**src/rtl/arb_pkg.sv**
```systemverilog
// Types and constants shared by the grant-consuming mux and round_robin_arbiter.
package arb_pkg;

    typedef enum logic {
        IDLE  = 1'b0,
        BURST = 1'b1
    } state_t;

    localparam int ARB_N = 5;
    localparam int ARB_W = 32;

    // True when exactly one bit of the (zero-extended) vector is set.
    function automatic logic onehot_is_legal(input logic [31:0] vec);
        return $countones(vec) == 1;
    endfunction

endpackage

```
**src/rtl/onehot_to_bin.sv**
```systemverilog
// One-hot to binary index encoder with a multi-hot flag.
module onehot_to_bin #(
    parameter int N    = 5,
    parameter int IDXW = $clog2(N)
) (
    input  logic [N-1:0]    onehot,
    output logic [IDXW-1:0] idx,
    output logic            multi
);

    // OR-reduce indices so a legal one-hot input yields its position directly.
    always_comb begin
        logic seen;
        idx   = '0;
        multi = 1'b0;
        seen  = 1'b0;
        for (int i = 0; i < N; i++) begin
            if (onehot[i]) begin
                idx = idx | IDXW'(i);
                if (seen) begin
                    multi = 1'b1;
                end
                seen = 1'b1;
            end
        end
    end

endmodule

```
**src/rtl/rr_burst_mux.sv**
```systemverilog
// Locks onto an arbiter-granted channel for a whole burst and forwards its
// beats through a single output register to a shared sink.
module rr_burst_mux
    import arb_pkg::*;
#(
    parameter int N         = ARB_N,
    parameter int W         = ARB_W,
    parameter int MAX_BEATS = 16,
    parameter int IDXW      = $clog2(N)
) (
    input  logic            clk,
    input  logic            rst,
    input  logic [N-1:0]    in_valid,
    input  logic [N*W-1:0]  in_data,
    input  logic [N-1:0]    in_last,
    output logic [N-1:0]    in_ready,
    output logic [N-1:0]    arb_req,
    input  logic [N-1:0]    gnt,
    output logic            out_valid,
    output logic [W-1:0]    out_data,
    output logic            out_last,
    output logic [IDXW-1:0] out_src,
    input  logic            out_ready,
    output logic            gnt_err
);

    localparam int CNTW = $clog2(MAX_BEATS + 1);

    state_t            state;
    state_t            next_state;
    logic [IDXW-1:0]   sel;
    logic [CNTW-1:0]   beat_cnt;
    logic [IDXW-1:0]   gnt_idx;
    logic              gnt_multi;
    logic              gnt_legal;
    logic              lock;
    logic              beat_accept;
    logic              err_set;
    logic [W-1:0]      sel_data;
    logic              sel_last;

    onehot_to_bin #(
        .N    (N),
        .IDXW (IDXW)
    ) u_gnt_enc (
        .onehot (gnt),
        .idx    (gnt_idx),
        .multi  (gnt_multi)
    );

    assign gnt_legal = onehot_is_legal(32'(gnt));
    assign sel_data  = in_data[int'(sel)*W +: W];
    assign sel_last  = in_last[sel];

    always_ff @(posedge clk or posedge rst) begin
        if (rst) begin
            state <= IDLE;
        end else begin
            state <= next_state;
        end
    end

    // Arbiter only sees requests while idle, so its pointer holds during a burst.
    always_comb begin
        next_state  = state;
        arb_req     = '0;
        in_ready    = '0;
        lock        = 1'b0;
        beat_accept = 1'b0;
        err_set     = 1'b0;
        case (state)
            IDLE: begin
                arb_req = in_valid;
                if (gnt_multi) begin
                    err_set = 1'b1;
                end else if (gnt_legal && in_valid[gnt_idx]) begin
                    lock       = 1'b1;
                    next_state = BURST;
                end
            end
            BURST: begin
                in_ready[sel] = !out_valid || out_ready;
                beat_accept   = in_valid[sel] && in_ready[sel];
                if (beat_accept) begin
                    if (sel_last) begin
                        next_state = IDLE;
                    end else if (beat_cnt == CNTW'(MAX_BEATS - 1)) begin
                        next_state = IDLE;
                        err_set    = 1'b1;
                    end
                end
            end
            default: next_state = IDLE;
        endcase
    end

    always_ff @(posedge clk or posedge rst) begin
        if (rst) begin
            sel      <= '0;
            beat_cnt <= '0;
            gnt_err  <= 1'b0;
        end else begin
            if (lock) begin
                sel      <= gnt_idx;
                beat_cnt <= '0;
            end else if (beat_accept && beat_cnt != CNTW'(MAX_BEATS)) begin
                beat_cnt <= beat_cnt + CNTW'(1);
            end
            if (err_set) begin
                gnt_err <= 1'b1;
            end
        end
    end

    // A load wins over a drain, so drain+load in one cycle keeps out_valid high.
    always_ff @(posedge clk or posedge rst) begin
        if (rst) begin
            out_valid <= 1'b0;
            out_data  <= '0;
            out_last  <= 1'b0;
            out_src   <= '0;
        end else if (beat_accept) begin
            out_valid <= 1'b1;
            out_data  <= sel_data;
            out_last  <= sel_last;
            out_src   <= sel;
        end else if (out_ready) begin
            out_valid <= 1'b0;
        end
    end

endmodule
```
**config.mk**
```make
export PLATFORM = ihp-sg13g2
export DESIGN_NAME = rr_burst_mux
export DESIGN_NICKNAME = d
export VERILOG_FILES = /design/src/rtl/arb_pkg.sv /design/src/rtl/onehot_to_bin.sv /design/src/rtl/rr_burst_mux.sv
export SDC_FILE = /design/constraint.sdc
export NUM_CORES = 1
export LEC_CHECK = 0
export ABC_AREA = 1
export BUFFER_PORTS_ARGS = -buffer_cell sg13g2_buf_2
export CAP_MARGIN = 20
export CORE_UTILIZATION = 39
export DETAILED_ROUTE_END_ITERATION = 12
export PLACE_DENSITY = 0.78
export SETUP_SLACK_MARGIN = 0.4
export SLEW_MARGIN = 20
export SYNTH_ARGS = -nofsm -noshare
export SYNTH_HDL_FRONTEND = slang
export SYNTH_HIERARCHICAL = 1
export SYNTH_SLANG_ARGS = --single-unit
```
**constraint.sdc**
```tcl
create_clock -name clk -period 3.1 [get_ports clk]
set_input_delay 0.62 -clock clk [delete_from_list [all_inputs] [get_ports clk]]
set_output_delay 0.62 -clock clk [all_outputs]
set_load 0.01 [all_outputs]
```
Yosys cells after proc, flatten, opt, wreduce, memory -nomap -nowiden:

Cells that the tools add are included.
W data, S select, Z words.

* register bits after elaboration: 47
* bits in latches: 0
* memory bits (writable): 0
* bits in read-only memories: 0
* bits of input ports: 178
* output and inout bits: 48
* memories kept: 0

* $add $sub $neg: 5
* multiply operators: 0
* div/mod/pow operators: 0
* magnitude comparators: 3
* equality and inequality tests: 3
* shifts and indexed selects: 1
* mux-type cells: 45
* bitwise gates (word level): 2
* reduce and logical (&&, ||, !) cells: 8

Operators with widths (count)
* $shiftx A160 B9 Y32: 1
* $mux W1: 31
* $mux W5: 4
* $bmux W1 S3: 4
* $lt A3 B4 Y1 const B: 2
* $add A5 B1 Y5 const B: 1
* $and A5 B5 Y5: 1
* $eq A5 B4 Y1 const B: 1
* $ne A5 B5 Y1 const B: 1
* $add A1 B1 Y2: 2
* $add A3 B1 Y4: 1
* $eq A4 B1 Y1 const B: 1
* $logic_and A1 B1 Y1: 4
* $mux W2: 2
* $pmux W1 S2: 2
* $reduce_bool A2 Y1: 2
* $add A2 B2 Y3: 1
* $demux W1 S3: 1
* $ge A3 B1 Y1 const B: 1
* $mux W3: 1
* $logic_not A1 Y1: 1
* $logic_or A1 B1 Y1: 1
* $not A1 Y1: 1

Depth between registers and ports, before layout:

Gate-level depths: netlist of run 1.

* depth after elaboration: 12
* mapped depth: 13
* gate-level depth less buffers: 12

By module:

Netlist of run 1, hierarchy kept.

By module, submodules not included
* rr_burst_mux: times used 1, cells an instance 432, area an instance 6517.3 um^2
* onehot_to_bin: times used 1, cells an instance 16, area an instance 137.9 um^2

Worst setup path after synthesis of run 1:

No wires, ideal clock.

* kind: input -> register
* start: input gnt[0]
* end: register beat_cnt[1]
* setup time: 121 ps
* arrival: 1443 ps
* data required time: 2979 ps
* setup slack: 1536 ps
* cell stages on the path: 12
* path buffers: 1
* cells stage by stage: nand2b_2 nor2_1 a21oi_1 nor2_1 nand2_1 a21oi_1 nand2_1 nor2_1 nand2_2 buf_4 nand3_1 nand2_1

* longest elaborated chain between the ends: 12
* elaborated cells between the ends (all ways): 22

Ends and longest elaborated chain
* from (decl): RTL line rr_burst_mux.sv:18 `input logic [N-1:0] gnt,`
* $mux W1 *: RTL line onehot_to_bin.sv:18 `if (onehot[i]) begin`
* $mux W1: RTL line onehot_to_bin.sv:20 `if (seen) begin`
* $mux W1: RTL line onehot_to_bin.sv:18
* $mux W1: RTL line onehot_to_bin.sv:20
* $mux W1: RTL line onehot_to_bin.sv:18
* $mux W1: RTL line onehot_to_bin.sv:20
* $mux W1: RTL line onehot_to_bin.sv:18
* $mux W1: RTL line onehot_to_bin.sv:20
* $mux W1 *: RTL line onehot_to_bin.sv:18
* via gnt_multi: RTL line rr_burst_mux.sv:34 `logic gnt_multi;`
* $mux W1 *: RTL line rr_burst_mux.sv:74 `if (gnt_multi) begin`
* $mux W1 *: RTL line rr_burst_mux.sv:71 `case (state)`
* $mux W5 / $reduce_bool A2 Y1 (equally long branches)
* to (signal assigned): RTL line rr_burst_mux.sv:107 `beat_cnt <= beat_cnt + CNTW'(1);`
* to (decl): RTL line rr_burst_mux.sv:32 `logic [CNTW-1:0] beat_cnt;`

The timed path passes the listed nets; every way through them passes the cells marked *.
A chain may end at the register's enable or synchronous reset.

Worst setup path in the final report of run 1:

* start: input gnt[3]
* end: register beat_cnt[4]

* longest elaborated chain between the ends: 9
* elaborated cells between the ends (all ways): 18

Ends and longest elaborated chain
* $mux W2 *: RTL line onehot_to_bin.sv:18
* $mux W3 *: RTL line onehot_to_bin.sv:18
* via gnt_idx[1]: RTL line rr_burst_mux.sv:33 `logic [IDXW-1:0] gnt_idx;`
* $bmux W1 S3 *: RTL line rr_burst_mux.sv:76 `end else if (gnt_legal && in_valid[gnt_idx]) begin`
* $mux W1 (not written as such) *: RTL line rr_burst_mux.sv:76
* $logic_and A1 B1 Y1 *: RTL line rr_burst_mux.sv:76
* $mux W1 *: RTL line rr_burst_mux.sv:76
* $mux W1 *: RTL line rr_burst_mux.sv:74
* $mux W1 *: RTL line rr_burst_mux.sv:71
* $mux W5 / $reduce_bool A2 Y1 (equally long branches)

The timed path passes the listed nets; every way through them passes the cells marked *. The select of a mux whose other input is x is not followed.

==> impl_results.rst, run 1 <==
.. list-table::
   :header-rows: 1

   * - Metric
     - Value
   * - Run status
     - completed
   * - Overall overflow remaining after global route
     - 0
   * - Die outline area
     - 0.0274 sq mm
   * - Peak Freq
     - 0.579 GHz
   * - DRC viols
     - 0
   * - Hold crit path type
     - reg -> reg
   * - Number of global-route vias before repair
     - 4129
   * - Critical R2R Launch
     - sel[0]
   * - Metal3 layer wire length in the routed design
     - 8990 microns
   * - Post-synthesis cell count
     - 448
   * - Most repeated cell in the gate-level netlist after synthesis
     - sg13g2_nand2_1
   * - Die extent in y
     - 166 microns
   * - Routed wire length
     - 19300 microns
   * - Max Fanout on Critical Path
     - 8
   * - List of most frequent post-synthesis cells
     - sg13g2_nand2_1 (72), sg13g2_nand2b_1 (66), sg13g2_dfrbpq_1 (47), sg13g2_o21ai_1 (44)
   * - Most area-consuming cells after synthesis
     - sg13g2_dfrbpq_1 (35%), sg13g2_nand2b_1 (9.0%), sg13g2_mux2_1 (8.7%)
   * - First-pass GRT wire length
     - 28900 microns
   * - Pwr/cell area
     - 273 mW/mm^2
   * - Post-synthesis sequential element count
     - 47
   * - TritonCTS buffer count
     - 9
   * - Area fraction of the dominant cell type after synthesis
     - 0.346
   * - Critical path class
     - in -> reg
   * - Count of cell types in the netlist
     - 28
   * - Post-Route Skew
     - 0.00484 ns
   * - Post-DR vias/cell
     - 5.73
   * - IO Count
     - 226
   * - Startpoint of the most critical setup path
     - gnt[3]
   * - Antenna cells
     - 0
   * - Netlist area before placement
     - 0.00666 sq mm
   * - Max Cap Violations
     - 0
   * - Antenna violations before repair
     - 0
   * - Predominant post-synthesis flop cell
     - sg13g2_dfrbpq_1
   * - Syn_area_per_cell
     - 14.9 sq um
   * - Total core area
     - 0.0167 sq mm
   * - Width of the die
     - 166 microns
   * - Metal4 WL
     - 499 microns
   * - Master of the slowest instance on the critical path
     - sg13g2_buf_1
   * - Pin count of the biggest net entering global routing
     - 9
   * - HP Start
     - out_data[30]
   * - Warning count from the yosys run
     - 4
   * - Pins over their fanout limit
     - 0
   * - DRT Metal2 WL
     - 9770 microns
   * - Rel. slew slack
     - 0.882
   * - Peak supply drop
     - 0.00554 V
   * - Hpwl dp
     - 16700 microns
   * - Total routing usage reported by global routing
     - 0.0922
   * - Routability congestion estimate
     - 0.636
   * - Number of setup buffers added after CTS
     - 0
   * - Effective utilization at floorplan
     - 0.398
   * - Aggregate negative setup slack
     - 0 ns
   * - CP required
     - 3.21 ns
   * - IO Port Bufs
     - 225
   * - Clock tree from TritonCTS
     - done
   * - Fraction of the cycle the final worst path needs
     - 0.557
   * - Setup repair after global routing missed its margin
     - no
   * - Sequence of cells on the critical path
     - buf_2, inv_4, nand2_2, nand2_2, a21oi_1, nor2_1, nand2_1, a21oi_1, nand2_1, nor2_1, nand2_2, buf_1, nand3_1, nand2_1
   * - Max Transition Viols Final
     - 0
   * - Startpoint kind of the worst setup timing path
     - input port
   * - Register area share after synthesis
     - 0.346
   * - Sort of element at the end of the critical path
     - flip-flop
   * - Clock transition at the registers of the reported paths
     - 0.05 ns
   * - Top layer in use
     - Metal4
   * - Non-filler cells, final
     - 695
   * - Area Overhead vs Synth
     - 28.6%
   * - Stage delay of the slowest cell on the critical path
     - 0.18 ns
   * - Least-Margin Pin Slew
     - 0.297 ns
   * - Sink count of the clock tree
     - 47
   * - Insertion delay of the later-clocked pin in the worst-skew pair
     - 0.23 ns
   * - First-pass iteration count of the detailed router
     - 4
   * - Leak
     - 565 nW
   * - Setup violation total in the final timing report
     - 0
   * - Final Hold Vio Count
     - 0
   * - Number of nets in the synthesized netlist
     - 626
   * - Placed cell count
     - 685
   * - Number of fill cells in the layout
     - 971
   * - Net count, final
     - 874
   * - Remaining antenna violation count
     - 0
   * - Starting DRT DRC Count
     - 193
   * - Maximum count of clock buffers along a single path
     - 2
   * - # H-tree levels
     - 3
   * - Average wire per standard cell
     - 27.7 microns
   * - Total number of placement rows
     - 34
   * - Cts repair resizes
     - 0
   * - Largest area contributor in the synthesized netlist
     - sg13g2_dfrbpq_1
   * - Final worst path period need
     - 1.73 ns
   * - Overall via count from detail_route
     - 3979
   * - Number of well-tap cells placed
     - 0
   * - Root Driver
     - sg13g2_buf_4
   * - Layout cell share with drive strength beyond 1
     - 0.363
   * - Number of buffers added to fix hold violations after cts
     - 0
   * - Critical Path AT
     - 1.84 ns
==> layer usage <==
| metal | track usage | vias to the layer above |
|---|---|---|
| Metal1 | - | 2078 |
| Metal3 | 0.150 | 95 |
| Metal4 | 0 | 0 |
| Metal5 | 0 | - |
| Metal2 | 0.227 | 1806 |
==> placed cells by master, fill, tap and decap left out, types with 4 or more instances in the layout <==
cell type	netlist	final
sg13g2_mux2_1	32	32
sg13g2_buf_4	3	9
sg13g2_nor2b_1	5	5
sg13g2_nor3_1	7	7
sg13g2_nor2_2	4	4
sg13g2_inv_2	4	4
sg13g2_and3_1	32	32
sg13g2_a21oi_1	8	8
sg13g2_nand2_1	72	72
sg13g2_inv_1	17	18
sg13g2_nand2_2	4	4
sg13g2_a221oi_1	32	32
sg13g2_nor2_1	9	9
sg13g2_buf_1	10	47
sg13g2_buf_2	12	225
sg13g2_dfrbpq_1	47	47
sg13g2_nand3_1	18	18
sg13g2_nand2b_1	66	66
sg13g2_o21ai_1	44	44
==> worst max-delay path: cells and delay by family <==
family / cells / cell delay [ns]
buffers and inverters: 3 / 0.31
AND/OR/NAND/NOR: 9 / 0.73
AO/OA/AOI/OAI: 2 / 0.17
==> kinds of logic after synthesis <==
family                 count (synthesis)  share of synthesized area
multiplexers                          32                     0.0872
AO/OA/AOI/OAI                         85                      0.143
XOR/XNOR                               3                    0.00654
AND/OR/NAND/NOR                      223                      0.304
buffers and inverters                 58                      0.114
flip-flops                            47                      0.346
==> flip-flops by register name, indices dropped and copies added (netlist names) <==
register	count
state	1
out_src	3
beat_cnt	5
gnt_err	1
out_last	1
out_data	32
sel	3
out_valid	1
==> per-stage QoR <==
step / total power [W] / setup WS (ns) / area, sq um / util / hold WS (ns)
after floorplan: 0.00177 / 1.45 / 6660 / - / 0.291
after global placement: 0.00209 / 1.23 / 8420 / 0.504 / 0.278
after detailed placement: 0.00212 / 1.17 / 8420 / 0.504 / 0.281
after CTS: 0.00235 / 1.38 / 8560 / 0.512 / 0.295
after global routing: 0.00248 / 1.26 / 8560 / 0.512 / 0.310
final: 0.00234 / 1.37 / 8560 / 0.512 / 0.294
==> layout make-up <==
cell class                 count  area (sq um)  area share
multi-input combinational    343          3600       0.420
timing repair buffer         272          2380       0.278
sequential                    47          2300       0.269
inverter                      23           143      0.0167
clock buffer                   9           131      0.0153
clock inverter                 1          5.44    0.000636
==> path summary, 6_finish.rpt <==
path                                 to  slack, ns  cells past startpoint
min reg2reg                out_data[30]       0.29                      2
max reg2reg                out_data[14]       1.42                      7
max in group asynchronous  out_data[23]       1.82                      4
min                        out_data[30]       0.29                      2
max                         beat_cnt[4]       1.37                     14
min in group asynchronous      out_last       0.74                      2
==> power by group <==
group / switching [W] / internal (W)
Combinational: 0.000474 / 0.000426
Sequential: 0.0000814 / 0.00112
Clock: 0.000129 / 0.000108
(Power assumes the default switching activity.)
==> inputs of run 2 (changes only) <==
==> constraint.sdc (replaced) <==
create_clock -name clk -period 1.79 [get_ports clk]
set_input_delay 0.358 -clock clk [delete_from_list [all_inputs] [get_ports clk]]
set_output_delay 0.358 -clock clk [all_outputs]
set_load 0.01 [all_outputs]
==> impl_results.rst, run 2 (synthesis gave the netlist of run 1 again) <==
.. list-table::
   :header-rows: 1

   * - Metric
     - Value
   * - Peak Freq
     - 0.773 GHz
   * - Width of the die
     - 166 microns (unchanged)
   * - Overall via count from detail_route
     - 3983 (+0.10%)
   * - Layout cell share with drive strength beyond 1
     - 0.392 (+0.0298)
   * - Leak
     - 549 nW (-2.8%)
   * - Final Hold Vio Count
     - 0 (unchanged)
   * - Total routing usage reported by global routing
     - 0.0900 (-0.00225)
   * - Number of well-tap cells placed
     - 0 (unchanged)
   * - Critical path class
     - reg -> out
   * - Starting DRT DRC Count
     - 187 (-3.1%)
   * - Max reg flops
     - 32 (unchanged)
   * - Max Cap Violations
     - 0 (unchanged)
   * - First-pass iteration count of the detailed router
     - 4 (unchanged)
   * - Number of fill cells in the layout
     - 973 (+0.21%)
   * - Critical Path AT
     - 0.94 ns (-0.90 ns)
   * - Area Overhead vs Synth
     - 32.1%
   * - Overall overflow remaining after global route
     - 0 (unchanged)
   * - Worst-case setup margin in the final layout
     - 0.496 ns (-0.876 ns)
   * - Startpoint of the most critical setup path
     - sel[1]
   * - Maximum count of clock buffers along a single path
     - 2 (unchanged)
   * - Hpwl dp
     - 16300 microns (-2.4%)
   * - Final worst path period need
     - 1.29 ns
   * - Register-to-Register Path Depth
     - 6 (-1)
   * - Total core area
     - 0.0167 sq mm (unchanged)
   * - Most common library cell in the layout ignoring fill and taps
     - sg13g2_buf_2
   * - GR Layer Usage Metal2
     - 0.211 (-0.0163)
   * - Net count, final
     - 890 (+1.8%)
   * - Run status
     - completed
   * - IO Count
     - 226 (unchanged)
   * - Pwr/cell area
     - 468 mW/mm^2 (+71%)
   * - Global routing usage on Metal4
     - 0.000660 (+0.000660)
   * - Sink count of the clock tree
     - 47 (unchanged)
   * - Startpoint kind of the worst setup timing path
     - flip-flop
   * - Effective utilization at floorplan
     - 0.398 (unchanged)
   * - Worst flop-to-flop path endpoint
     - out_data[29]
   * - Setup violation total in the final timing report
     - 0 (unchanged)
   * - Placed cell count
     - 691 (+0.88%)
   * - Critical R2R Launch
     - sel[0]
   * - Insertion delay of the later-clocked pin in the worst-skew pair
     - 0.23 ns (about the same)
   * - HP Start
     - out_ready
   * - Number of buffers added to fix hold violations after cts
     - 0 (unchanged)
   * - Hold crit path type
     - in -> reg
   * - Regs by FF count
     - out_data (32), beat_cnt (5)
   * - Sort of element at the end of the critical path
     - output port
   * - Register bank with the most flops
     - out_data
   * - Worst slack, placed
     - 0.199 ns (-0.972 ns)
   * - Max Fanout on Critical Path
     - 4 (-4)
   * - Layout Utilization
     - 0.526 (+0.0140)
   * - GRT Metal3 Usage
     - 0.154 (+0.00398)
   * - Highest-utilization routing layer at the global route stage
     - Metal2
   * - Max Transition Viols Final
     - 0 (unchanged)
   * - Post-Route Hold Slack
     - 0.285 ns (-0.00912 ns)
   * - CP required
     - 1.43 ns (-1.78 ns)
   * - IO Port Bufs
     - 225 (unchanged)
   * - Total number of placement rows
     - 34 (unchanged)
   * - Pins over their fanout limit
     - 0 (unchanged)
   * - Number of global-route vias before repair
     - 4139 (+0.24%)
   * - Root Driver
     - sg13g2_buf_4
   * - Antenna cells
     - 0 (unchanged)
   * - First-pass GRT wire length
     - 28200 microns (-2.3%)
   * - Die outline area
     - 0.0274 sq mm (unchanged)
   * - DRC viols
     - 0 (unchanged)
   * - TritonCTS buffer count
     - 9 (unchanged)
   * - Pin count of the biggest net entering global routing
     - 9 (unchanged)
   * - Fraction of the cycle the final worst path needs
     - 0.723
   * - Routability congestion estimate
     - 0.658 (+3.5%)
   * - Clock transition at the registers of the reported paths
     - 0.05 ns (about the same)
   * - End point of the critical path
     - in_ready[2]
   * - # H-tree levels
     - 3 (unchanged)
   * - Aggregate negative setup slack
     - 0 ns (unchanged)
   * - Antenna violations before repair
     - 0 (unchanged)
   * - Clock tree from TritonCTS
     - done
   * - Post-DR vias/cell
     - 5.60 (-2.2%)
   * - Remaining antenna violation count
     - 0 (unchanged)
   * - Setup repair after global routing missed its margin
     - yes
   * - Post-Route Skew
     - 0.00566 ns (+0.000816 ns)
   * - Die extent in y
     - 166 microns (unchanged)
   * - Rel. slew slack
     - 0.881 (about the same)
   * - Peak supply drop
     - 0.0152 V (+170%)
   * - Non-filler cells, final
     - 711 (+2.3%)
   * - Routed wire length
     - 19000 microns (-1.3%)
   * - Average wire per standard cell
     - 26.7 microns (-3.5%)
   * - Least-Margin Pin Slew
     - 0.298 ns (+0.00155 ns)
   * - Reg2reg setup slack
     - 0.50 ns (-0.92 ns)
   * - Most frequent cells in the layout
     - sg13g2_buf_2 (238), sg13g2_nand2_1 (72), sg13g2_nand2b_1 (66)
-- run 2: cell count changes in the layout (fill, tap and decap cells not counted), sizes merged --
cell,before,now
buf,281,297
-- run 2: worst min path at each step --
| stage | end | cells after the start |
|---|---|---|
| final | out_valid | 2 |
| after global routing | out_valid | 2 |
| after CTS | out_valid | 2 |
| after detailed placement | out_data[3] | 2 |
| after global placement | out_src[0] | 2 |
| after floorplan | out_last | 2 |
-- run 2: critical path, stage by stage (launching register included) --
cell and delay (ns):
sg13g2_dfrbpq_2 0.22, sg13g2_inv_2 0.05, sg13g2_nor2_2 0.10, sg13g2_buf_8 0.10, sg13g2_inv_2 0.04, sg13g2_nor3_2 0.09
sg13g2_buf_2 0.11
-- run 2: final cells by class --
cell class | instances | area, sq um | share of cell area
multi-input combinational | 343 | 3620 | 0.412
timing repair buffer | 288 | 2580 | 0.294
sequential | 47 | 2310 | 0.262
inverter | 23 | 145 | 0.0165
clock buffer | 9 | 131 | 0.0149
clock inverter | 1 | 5.44 | 0.000619
-- run 2: power by group --
part / internal, W / total, W / switching [W]
registers: 0.00195 / 0.00210 / 0.000148
clock network: 0.000186 / 0.000400 / 0.000214
logic: 0.000789 / 0.00162 / 0.000833
total: 0.00292 / 0.00412 / 0.00119
-- run 2: repair_timing --
item                                   in CTS  in global routing
resized for setup                          11                 19
endpoints found under the hold margin       0                  0
setup endpoints to repair                  20                 30
pin swaps                                   1                  3
setup buffers                               3                  7
-- run 2: metrics by stage --
stage / instance area (sq um) / total power [W]
floorplan: 6660 / 0.00306
global placement: 8470 / 0.00363
detailed placement: 8480 / 0.00367
CTS: 8670 / 0.00410
global route: 8790 / 0.00436
finish: 8790 / 0.00412
-- run 2: per-layer routing --
metal | wire, microns | up-vias | part of all wire
Metal2 | 9520 | 1790 | 0.50
Metal3 | 9150 | 80 | 0.48
Metal1 | - | 2111 | -
Metal5 | 3 | - | 0.00016
Metal4 | 338 | 2 | 0.018
==> inputs of run 3 (changes only) <==
==> constraint.sdc (replaced) <==
create_clock -name clk -period 1.23 [get_ports clk]
set_input_delay 0.246 -clock clk [delete_from_list [all_inputs] [get_ports clk]]
set_output_delay 0.246 -clock clk [all_outputs]
set_load 0.01 [all_outputs]
==> impl_results.rst, run 3 (synthesis gave the netlist of run 1 again) <==
.. list-table::
   :header-rows: 1

   * - Metric
     - Value
   * - Worst-case setup margin in the final layout
     - -0.0404 ns (-0.536 ns)
   * - Routed wire length
     - 21600 microns (+14%)
   * - # H-tree levels
     - 3 (unchanged)
   * - GR Layer Usage Metal2
     - 0.265 (+0.0546)
   * - Hpwl dp
     - 17300 microns (+6.2%)
   * - Regs by FF count
     - out_data (32), beat_cnt (5)
   * - First-pass iteration count of the detailed router
     - 4 (unchanged)
   * - Most frequent cells in the layout
     - sg13g2_buf_2 (240), sg13g2_nand2b_1 (66), sg13g2_buf_1 (65), sg13g2_nand2_2 (49), sg13g2_o21ai_1 (44)
   * - Peak Freq
     - 0.787 GHz
   * - Most common library cell in the layout ignoring fill and taps
     - sg13g2_buf_2
   * - DRC viols
     - 0 (unchanged)
   * - Max Fanout on Critical Path
     - 5 (+1)
   * - Number of fill cells in the layout
     - 852 (-12%)
   * - Failing checks
     - negative setup slack
   * - CP required
     - 1.35 ns (-0.08 ns)
   * - Average wire per standard cell
     - 28.1 microns (+5.0%)
   * - Final worst path period need
     - 1.27 ns
   * - Sink count of the clock tree
     - 47 (unchanged)
   * - Antenna cells
     - 0 (unchanged)
   * - Overall overflow remaining after global route
     - 0 (unchanged)
   * - Pin count of the biggest net entering global routing
     - 9 (unchanged)
   * - Non-filler cells, final
     - 770 (+8.3%)
   * - Sort of element at the end of the critical path
     - flip-flop
   * - Register area
     - 0.00236 sq mm (+2.1%)
   * - Run status
     - finished, violations left
   * - Remaining antenna violation count
     - 0 (unchanged)
   * - Total core area
     - 0.0167 sq mm (unchanged)
   * - Pins over their fanout limit
     - 0 (unchanged)
   * - Effective utilization at floorplan
     - 0.398 (unchanged)
   * - Clock transition at the registers of the reported paths
     - 0.05 ns (about the same)
   * - Startpoint kind of the worst setup timing path
     - flip-flop
   * - Post-Route Hold Slack
     - 0.176 ns (-0.109 ns)
   * - Die outline area
     - 0.0274 sq mm (unchanged)
   * - Overall via count from detail_route
     - 4456 (+12%)
   * - Fraction of the cycle the final worst path needs
     - 1.03
   * - Max Transition Viols Final
     - 0 (unchanged)
   * - Rel. slew slack
     - 0.903 (+0.0218)
   * - Routability congestion estimate
     - 0.619 (-5.9%)
   * - Width of the die
     - 166 microns (unchanged)
   * - Pwr/cell area
     - 648 mW/mm^2 (+38%)
   * - Net count, final
     - 944 (+6.1%)
   * - Root Driver
     - sg13g2_buf_4
   * - Clock tree from TritonCTS
     - done
   * - IO Count
     - 226 (unchanged)
   * - Least-Margin Pin Slew
     - 0.244 ns (-0.0547 ns)
   * - Highest-utilization routing layer at the global route stage
     - Metal2
   * - GRT Metal3 Usage
     - 0.147 (-0.00697)
   * - Critical path class
     - reg -> reg
   * - Layout Utilization
     - 0.629 (+0.103)
   * - Post-Route Skew
     - 0.00631 ns (+0.000646 ns)
   * - Placed cell count
     - 720 (+4.2%)
   * - First-pass GRT wire length
     - 31400 microns (+11%)
   * - Antenna violations before repair
     - 0 (unchanged)
   * - IO Port Bufs
     - 225 (unchanged)
   * - Max Cap Violations
     - 0 (unchanged)
   * - Critical Path AT
     - 1.39 ns (+0.45 ns)
   * - Total number of placement rows
     - 34 (unchanged)
   * - Starting DRT DRC Count
     - 282 (+51%)
   * - Peak supply drop
     - 0.00731 V (-52%)
   * - Hold crit path type
     - in -> reg
   * - Setup violation total in the final timing report
     - 4 (+4)
   * - Layout cell share with drive strength beyond 1
     - 0.531 (+0.139)
   * - Post-DR vias/cell
     - 5.79 (+3.3%)
   * - Global routing usage on Metal4
     - 0.000824 (+0.000165)
   * - Number of well-tap cells placed
     - 0 (unchanged)
   * - Leak
     - 484 nW (-12%)
   * - Register bank with the most flops
     - out_data
   * - Max reg flops
     - 32 (unchanged)
   * - Maximum count of clock buffers along a single path
     - 2 (unchanged)
   * - Die extent in y
     - 166 microns (unchanged)
   * - TritonCTS buffer count
     - 9 (unchanged)
   * - Area occupied by multi-input gates
     - 0.00386 sq mm (+6.5%)
   * - Total routing usage reported by global routing
     - 0.0998 (+0.00984)
   * - Setup repair after global routing missed its margin
     - yes
   * - Aggregate negative setup slack
     - -0.0934 ns (-0.0934 ns)
   * - Final Hold Vio Count
     - 0 (unchanged)
   * - Area Overhead vs Synth
     - 58.1%
   * - Number of global-route vias before repair
     - 4397 (+6.2%)
   * - Insertion delay of the later-clocked pin in the worst-skew pair
     - 0.24 ns (about the same)
-- run 3: cell types whose count changed in the layout (fill, tap and decap cells not counted), moves of 17 or more --
cell             delta
sg13g2_dfrbpq_1    -27
sg13g2_nand2_1     -45
sg13g2_buf_1       +21
sg13g2_dfrbpq_2    +27
sg13g2_nand2_2     +45
sg13g2_buf_8       +21
sg13g2_buf_16      +17
-- run 3: final timing paths --
kind,startpoint,to,slack (ns),cells after the start
max,sel[0],beat_cnt[4],-0.04,10
min,out_ready,out_valid,0.18,2
max reg2reg,sel[0],beat_cnt[4],-0.04,10
min reg2reg,out_data[6],out_data[6],0.29,2
max in group asynchronous,rst,out_data[6],0.62,4
min in group asynchronous,rst,out_src[0],0.25,2
-- run 3: critical path, cell delays in order (launching register included) --
cell and delay, ns:
sg13g2_dfrbpq_2 0.23, sg13g2_buf_8 0.10, sg13g2_nor2_2 0.08, sg13g2_nand3_1 0.09, sg13g2_nand3_1 0.07, sg13g2_nand3_1 0.13
sg13g2_buf_8 0.13, sg13g2_nor2b_2 0.12, sg13g2_buf_1 0.12, sg13g2_nand2_2 0.05, sg13g2_nand2_1 0.04
-- run 3: layout make-up --
class / count / area share
inverters: 23 / 0.0169
clock inverters: 1 / 0.000517
multi-input cells: 343 / 0.367
clock buffers: 14 / 0.0159
flip-flops and latches: 47 / 0.224
repair buffers: 342 / 0.376
-- run 3: power by group --
group	internal, W	switching (W)	total [W]
clock network	0.000317	0.000361	0.000679
registers	0.00290	0.000269	0.00317
logic	0.00160	0.00137	0.00297
total	0.00481	0.00201	0.00682
-- run 3: timing repair --
action / CTS / global route
endpoints found under the setup margin: 57 / 83
setup buffers: 26 / 9
resized for setup: 60 / 79
hold buffers: 0 / 0
pin swaps: 10 / 16
-- run 3: metrics by stage --
step                      total power [W]  setup slack [ns]  instance area, sq um
after floorplan                   0.00463            0.0811                  6920
after global routing              0.00718            -0.113                 10500
final                             0.00682           -0.0404                 10500
after CTS                         0.00653            0.0142                  9980
after detailed placement          0.00559            -0.141                  9050
after global placement            0.00551           -0.0878                  9050
-- run 3: per-layer routing --
layer   routed length [microns]  vias up
Metal3                     8810      179
Metal4                      932        0
Metal5                        0        -
Metal1                        -     2224
Metal2                    11900     2053
